### src/rtl/mcdt_pkt_fmt.sv
// mcdt_pkt_fmt: buffers the mcdt word stream into three per-channel FIFOs
// and emits fixed-length packets (header + PKT_LEN payload words) from one
// channel at a time on a valid/ready stream, with round-robin channel choice.
module mcdt_pkt_fmt #(
    parameter int FIFO_DEPTH = 32,
    parameter int PKT_LEN    = 4
) (
    input  logic        clk_i,
    input  logic        rstn_i,
    input  logic [31:0] mcdt_data_i,
    input  logic        mcdt_val_i,
    input  logic [1:0]  mcdt_id_i,
    output logic [31:0] fmt_data_o,
    output logic        fmt_valid_o,
    input  logic        fmt_ready_i,
    output logic        fmt_sop_o,
    output logic        fmt_eop_o,
    output logic [1:0]  fmt_id_o,
    output logic [2:0]  ovf_o,
    output logic        bad_id_o
);

    localparam int AW = $clog2(FIFO_DEPTH);
    localparam int CW = AW + 1;
    localparam logic [CW-1:0] DEPTH_C = CW'(FIFO_DEPTH);
    localparam logic [CW-1:0] PLEN_C  = CW'(PKT_LEN);
    localparam logic [7:0]    PLEN8_C = 8'(PKT_LEN);
    localparam logic [7:0]    LAST_C  = 8'(PKT_LEN - 1);

    typedef enum logic [1:0] {S_IDLE, S_HEAD, S_PAYLOAD} state_t;

    state_t                  state_q, state_d;
    logic [1:0]              ch_q, ch_d;
    logic [1:0]              rr_q, rr_d;
    logic [7:0]              beat_q, beat_d;
    logic [2:0][7:0]         seq_q, seq_d;
    logic [2:0][CW-1:0]      cnt_q, cnt_d;
    logic [2:0][AW-1:0]      wptr_q, wptr_d;
    logic [2:0][AW-1:0]      rptr_q, rptr_d;
    logic [2:0]              elig_q, elig_d;
    logic [2:0]              ovf_q, ovf_d;
    logic                    bad_q, bad_d;
    logic [2:0]              push, pop;
    logic                    found;
    logic [1:0]              win;
    logic [31:0]             rd_word;
    logic [31:0]             mem_q [3][FIFO_DEPTH];

    // Capture side: full test uses the pre-pop count, so a same-cycle pop
    // never makes room. elig_q lags the count by one cycle, which gives the
    // two-edge push-to-header latency.
    always_comb begin
        push   = '0;
        pop    = '0;
        cnt_d  = cnt_q;
        wptr_d = wptr_q;
        rptr_d = rptr_q;
        ovf_d  = ovf_q;
        bad_d  = bad_q;
        elig_d = '0;
        for (int c = 0; c < 3; c++) begin
            if (mcdt_val_i && mcdt_id_i == 2'(c)) begin
                if (cnt_q[c] < DEPTH_C) push[c] = 1'b1;
                else                    ovf_d[c] = 1'b1;
            end
            pop[c] = (state_q == S_PAYLOAD) && fmt_ready_i && (ch_q == 2'(c));
            if (push[c]) wptr_d[c] = wptr_q[c] + 1'b1;
            if (pop[c])  rptr_d[c] = rptr_q[c] + 1'b1;
            case ({push[c], pop[c]})
                2'b10:   cnt_d[c] = cnt_q[c] + 1'b1;
                2'b01:   cnt_d[c] = cnt_q[c] - 1'b1;
                default: ;
            endcase
            elig_d[c] = (cnt_q[c] >= PLEN_C);
        end
        if (mcdt_val_i && mcdt_id_i == 2'd3) bad_d = 1'b1;
    end

    // Packet FSM: round-robin pick in IDLE, then header, then payload beats.
    // The live count is ANDed in so a stale elig_q right after a pop is ignored.
    always_comb begin
        state_d = state_q;
        ch_d    = ch_q;
        rr_d    = rr_q;
        beat_d  = beat_q;
        seq_d   = seq_q;
        found   = 1'b0;
        win     = rr_q;
        for (int k = 1; k <= 3; k++) begin
            int idx;
            idx = (int'(rr_q) + k) % 3;
            if (!found && elig_q[idx] && cnt_q[idx] >= PLEN_C) begin
                found = 1'b1;
                win   = 2'(idx);
            end
        end
        case (state_q)
            S_IDLE: begin
                if (found) begin
                    ch_d    = win;
                    rr_d    = win;
                    state_d = S_HEAD;
                end
            end
            S_HEAD: begin
                if (fmt_ready_i) begin
                    beat_d  = '0;
                    state_d = S_PAYLOAD;
                end
            end
            S_PAYLOAD: begin
                if (fmt_ready_i) begin
                    beat_d = beat_q + 8'd1;
                    if (beat_q == LAST_C) begin
                        seq_d[ch_q] = seq_q[ch_q] + 8'd1;
                        state_d     = S_IDLE;
                    end
                end
            end
            default: state_d = S_IDLE;
        endcase
    end

    // Head word of the active channel's FIFO.
    always_comb begin
        case (ch_q)
            2'd1:    rd_word = mem_q[1][rptr_q[1]];
            2'd2:    rd_word = mem_q[2][rptr_q[2]];
            default: rd_word = mem_q[0][rptr_q[0]];
        endcase
    end

    // Output decode from registered state only; stable while stalled.
    always_comb begin
        fmt_valid_o = (state_q == S_HEAD) || (state_q == S_PAYLOAD);
        fmt_sop_o   = (state_q == S_HEAD);
        fmt_eop_o   = (state_q == S_PAYLOAD) && (beat_q == LAST_C);
        fmt_id_o    = fmt_valid_o ? ch_q : 2'd0;
        fmt_data_o  = '0;
        if (state_q == S_HEAD)
            fmt_data_o = {8'hA5, 6'b0, ch_q, PLEN8_C, seq_q[ch_q]};
        else if (state_q == S_PAYLOAD)
            fmt_data_o = rd_word;
        ovf_o    = ovf_q;
        bad_id_o = bad_q;
    end

    // FIFO storage; pointers alone define contents, so no reset needed.
    always_ff @(posedge clk_i) begin
        for (int c = 0; c < 3; c++)
            if (push[c]) mem_q[c][wptr_q[c]] <= mcdt_data_i;
    end

    // Control state; reset abandons any packet and empties every FIFO.
    always_ff @(posedge clk_i or negedge rstn_i) begin
        if (!rstn_i) begin
            state_q <= S_IDLE;
            ch_q    <= 2'd0;
            rr_q    <= 2'd2;
            beat_q  <= '0;
            seq_q   <= '0;
            cnt_q   <= '0;
            wptr_q  <= '0;
            rptr_q  <= '0;
            elig_q  <= '0;
            ovf_q   <= '0;
            bad_q   <= 1'b0;
        end else begin
            state_q <= state_d;
            ch_q    <= ch_d;
            rr_q    <= rr_d;
            beat_q  <= beat_d;
            seq_q   <= seq_d;
            cnt_q   <= cnt_d;
            wptr_q  <= wptr_d;
            rptr_q  <= rptr_d;
            elig_q  <= elig_d;
            ovf_q   <= ovf_d;
            bad_q   <= bad_d;
        end
    end

endmodule

### config.mk
export PLATFORM = ihp-sg13g2
export DESIGN_NAME = mcdt_pkt_fmt
export DESIGN_NICKNAME = d
export VERILOG_FILES = /design/src/rtl/mcdt_pkt_fmt.sv
export SDC_FILE = /design/constraint.sdc
export NUM_CORES = 2
export LEC_CHECK = 0
export ABC_AREA = 1
export BUFFER_PORTS_ARGS = -buffer_cell sg13g2_buf_4
export CORE_UTILIZATION = 45
export DETAILED_ROUTE_END_ITERATION = 7
export HOLD_SLACK_MARGIN = 0.06
export PLACE_DENSITY = 0.69
export SYNTH_ARGS = -nofsm -noshare
export SYNTH_HDL_FRONTEND = slang
export SYNTH_SLANG_ARGS = --single-unit
### constraint.sdc
create_clock -name clk_i -period 1.8 [get_ports clk_i]
set_input_delay 0.18 -clock clk_i [delete_from_list [all_inputs] [get_ports clk_i]]
set_output_delay 0.18 -clock clk_i [all_outputs]
set_load 0.01 [all_outputs]
# After elaboration in Yosys (flattened, before gate mapping)
# Memories as Yosys holds them, arrays and structs flattened.
# Index checks and enable logic that the tools add are counted.
# Widths: inputs -> output; s select.
# totals
reg_bits	93
ram_bits	3072
inputBits	38
out_inout_bits	41
elab_cells	206
memories	1
# classes
add_sub_neg	17
div_mod_pow	3
n_lt_le_gt_ge	23
eq_ne	18
mux	77
n_bitwise	9
n_reduce_logical	37
# mem_list
name	words	word_bits	read_ports	rd_ports_with_merged_regs	wr	line	source
mem_q	3	1024	3	0	1	47	logic [31:0] mem_q [3][FIFO_DEPTH];
# op_table
cell	n
$mux 1024	7
$reduce_or 1024->1	2
$bmux 32 s5	3
$demux 32 s5	3
$mux 32	11
$lt 32x4->1 const B	3
$mod 32x3->32 const B	3
$pmux 32 s2	1
$bmux 6 s2	3
$ge 6x3->1 const B	6
$ge 6x6->1 const B	6
$mux 6	6
$not 5->6	6
$pmux 6 s2	3
$mux 8	4
$add 5x1->5 const B	6
$bwmux 24	1
$mux 2	10
$add 6x1->6 const B	3
$logic_and 1x1->1	18
$lt 6x1->1 const B	3
$lt 6x6->1 const B	3
$mux 1	18
$sub 6x1->6 const B	3
22 further kinds	52

# Depth between registers and ports, before layout
# depth
ltp_word	18
mapped_depth	19
depth_no_buf	16

# Least setup slack after synthesis
# No wires, ideal clock.
# synth_path
path_kind	register to register
from	register ch_q[0]
to	register cnt_q[11] (netlist name)
setup_ns	0.118
arrival_ns	1.301
t_required_ns	1.682
slack_ns	0.381
stages_incl_launch_ff	18
n_path_buf	4
period_less_slack_ns	1.419
cell_sequence	dfrbpq_1 buf_8 inv_8 nor2_2 buf_8 nor2b_2 buf_8 nand2_2 buf_8 nor2_2 a21oi_2 o21ai_1 nand3_1 nand2_2 nand2_2 nand2_2 nand2_2 nand2_2
# synth_via
elab_chain_len	4
elab_cells_between_ends	6
classes_between	eq/ne (3); mux (1); reduce/logical (2)
# synth_rtl
element	line	source
start: declaration	33	logic [1:0] ch_q, ch_d;
start signal: assignment	170	ch_q <= ch_d;
$eq 2x1->1 (*)	66	pop[c] = (state_q == S_PAYLOAD) && fmt_ready_i && (ch_q == 2'(c));
$logic_and 1x1->1 (*)	66	
$eq 2x1->1 / $eq 2x2->1 (equally long branches)	69	case ({push[c], pop[c]})
$pmux 6 s2 / $reduce_bool 2->1 (equally long branches)	n/a	
end signal: assignment	174	cnt_q <= cnt_d;
end: declaration	37	logic [2:0][CW-1:0] cnt_q, cnt_d;
# Every way passes the cells marked *; elsewhere a longest branch is shown, timed or not.
# A chain may end at the register's enable or synchronous reset.

# Final worst setup path
# layout_path
from	register rptr_q[5] (netlist name)
to	output fmt_data_o[27]
# layout_via
elab_chain_len	7
# layout_rtl
element	line	source
start: declaration	39	logic [2:0][AW-1:0] rptr_q, rptr_d;
start signal: assignment	176	rptr_q <= rptr_d;
$not 5->6 (not written as such)	127	2'd1: rd_word = mem_q[1][rptr_q[1]];
$bmux 32 s5	127	
$mux 32 (not written as such) (2 in series)	127	
$pmux 32 s2	126	case (ch_q)
$mux 32	142	else if (state_q == S_PAYLOAD)
$mux 32	140	if (state_q == S_HEAD)
end: declaration	13	output logic [31:0] fmt_data_o,
# Every way passes these cells. The select of a mux whose other input is x is not followed.

==> results.yml <==
floorplanning:
  io_pins: 79
  start_util_pct: 45.23
  fp.dieW_um: 817.0
  rows: 206
  dieHeight_um: 817.0
  tapCellCount: 0
  coreArea_sq_mm: 0.6085
  dieArea_sq_mm: 0.6675
drt:
  drt-metal2-wl_um: 333600
  viasPerCell: 5.966
  vias: 133119
  wl_per_cell_um: 30.54
  drt-initial-drc-count: 8869
  wirelength_um: 681500
  wl_metal4_um: 36740
  drcViolationCount: 0
  firstDrtPassIters: 5
  detail-route-antenna-nets: 0
  metal3WireLength_um: 307800
  top_layer_used: "Metal5"
placement:
  placed_area_sq_mm: 0.3216
  dp_hpwl_um: 527400
  io_buffers: 78
  routabilityCongestion: 0.5352
cts:
  clock_latency_ps: 520
  numCtsBuffers: 465
  clock_sinks: 3164
  cts_tree: "done"
  cts-root-buf: "buf_16"
  cts.clk_slew.worst_paths_ps: 20
  cts_buffer_depth: 4
  htree_levels: 6
pwr:
  powerDensity_mw_per_mm2: 660.5
  fin_total_pwr_uw: 230300
  p_leak_uw: 18.60
  ir_drop_mv: 39.52
critical_path:
  cp_max_fo: 6
  cp_data_arrival_time_ps: 2910
  worstSetupPathType: "register to primary output"
  start_kind: "register"
  end_kind: "primary output"
  worstPathRequired_ps: 1620
worst_hold_path:
  hp-class: "input pin to register"
finish:
  drive_gt1_share_pct: 12.26
  fin_area_sq_mm: 0.3486
  finalNetCount: 22299
  final_util_pct: 57.29
  mostFrequentLayoutCells: "3757 x nand2_1, 3169 x o21ai_1, 3155 x dfrbpq_1"
  nFillCells: 31961
  mostFrequentLayoutCell: "nand2_1"
  synthToLayoutAreaGrowth_pct: 26.68
sta:
  fin_crit_ps: 3085
  finClkSkew_ps: 20.64
  slew_headroom_pct: 77.07
  layout_setup_ws_ps: -1285
  tightest_slew_ps: 574.9
  final-max-slew-violation-count: 0
  rsz0062_at_grt: "yes"
  hold_ws_ps: 148.6
  setup_viol: 32
  finalCritPeriodShare_pct: 171.4
  setup-tns-final_ps: -31880
  drv_fanout: 4
  hold_viol_final: 0
  fmax_ghz: 0.3241
grt:
  grt_pass1_wl_um: 990000
  grt_max_degree: 17
  grt_pass1_vias: 129934
  overflow: 0
  grt_use_total_pct: 12.57
  antenna_found_initial: 17
status:
  outcome: "complete, but fails checks"
  violations: "fanout limit, setup timing"
synthesis:
  synth.avg_cell_area_sq_um: 16.29
  ys_types: 34
  synth_flop_cell: "dfrbpq_1"
  ys_seq_elements: 3164
  yosysSeqAreaShare_pct: 56.32
  syn_area_sq_mm: 0.2752
  post_synth_inst_count: 16893
  yosysWarnings: 2
run:
  max_cap_viol_count: 0
-- synthesized netlist by cell type, types with 29 or more instances --
| master | n | area [sq um] |
|---|---|---|
| nand2_1 | 3776 | 27400 |
| o21ai_1 | 3169 | 28750 |
| dfrbpq_1 | 3164 | 155000 |
| nand3_1 | 2223 | 20170 |
| nand2b_1 | 1455 | 13200 |
| buf_1 | 724 | 5255 |
| a21oi_1 | 615 | 5579 |
| buf_4 | 521 | 7562 |
| buf_2 | 489 | 4436 |
| a22oi_1 | 221 | 2398 |
| inv_1 | 158 | 860.0 |
| nor2_1 | 100 | 725.8 |
| buf_8 | 53 | 1250 |
| xnor2_1 | 36 | 522.5 |
| nand2_2 | 29 | 315.7 |
-- cell type report --
cell class	count	area (sq um)	area share [%]
multi-input cells	11770	100900	28.94
repair buffers	3618	45940	13.18
tie cells	3072	22300	6.395
clock inverters	1	10.89	0.003123
inverters	170	1011	0.2899
flip-flops and latches	3164	155000	44.47
diodes	1	5.443	0.001561
clock buffers	517	23450	6.727
-- per-layer routing --
layer,global-route usage [%],up-vias
Metal1,-,66856
Metal4,0.6486,109
Metal3,20.76,4254
Metal5,0.1995,-
Metal2,29.36,61900
-- metrics by stage --
step	setup slack (ps)	cells
2_1_floorplan	381.3	19964
3_3_place_gp	-895.7	21694
3_5_place_dp	-1156	21700
4_1_cts	-1410	22278
5_1_grt	-1557	22312
6_report	-1285	22313
-- worst max-delay path, cell delays in order, from the launching register on --
cell	delay (ps)
dfrbpq_2	220
buf_2	100
nand2_2	50
inv_4	30
buf_8	80
buf_16	70
buf_16	70
buf_16	70
buf_8	70
a22oi_1	70
nand3_1	90
nand3_1	80
nand3_1	370
nand3_1	340
buf_4	170
nand3_1	190
buf_8	140
and2_2	90
buf_8	80
-- sequential cells by signal, indices dropped and copies added (netlist names), 3 cells and up --
name / flops
elig_q: 3
mem_q: 3072
ovf_o: 3
cnt_q: 18
wptr_q: 15
rptr_q: 15
beat_q: 8
seq_q: 24
-- cells by family (layout without fill, tap and decap cells) --
kind of cell	after synthesis	after routing	share of synthesized area [%]
other	1	3073	0.002637
flip-flops	3164	3164	56.32
AO/OA/AOI/OAI	4030	4030	13.47
AND/OR/NAND/NOR	7701	7701	22.90
XOR/XNOR	39	39	0.2057
buffers and inverters	1958	4306	7.096
-- power breakdown --
part / switching, uW / total, uW / internal (uW)
registers: 2820 / 108000 / 106000
clock network: 21900 / 63500 / 41600
logic: 33100 / 58400 / 25200
total: 57800 / 230000 / 172000
-- path summary, 6_finish.rpt --
kind	from	to	slack (ps)	cells past startpoint
setup / recovery	rptr_q[5]	fmt_data_o[27]	-1290	18
hold / removal	mcdt_data_i[10]	mem_q[0][2058]	150	4
setup reg to reg	ch_q[0]	seq_q[21]	110	17
hold reg to reg	mem_q[0][2933]	mem_q[0][2933]	280	2
max in group asynchronous	rstn_i	seq_q[17]	840	5
min in group asynchronous	rstn_i	rptr_q[7]	400	2
-- repair_timing --
item | CTS | global route
setup buffers | 40 | 45
gates cloned | 0 | 0
setup endpoints to repair | 45 | 368
endpoints found under the hold margin | 164 | 0
hold buffers | 32 | 0
pin swaps | 97 | 150
gates resized for setup | 162 | 209
Power figures use the tool's default switching activity.
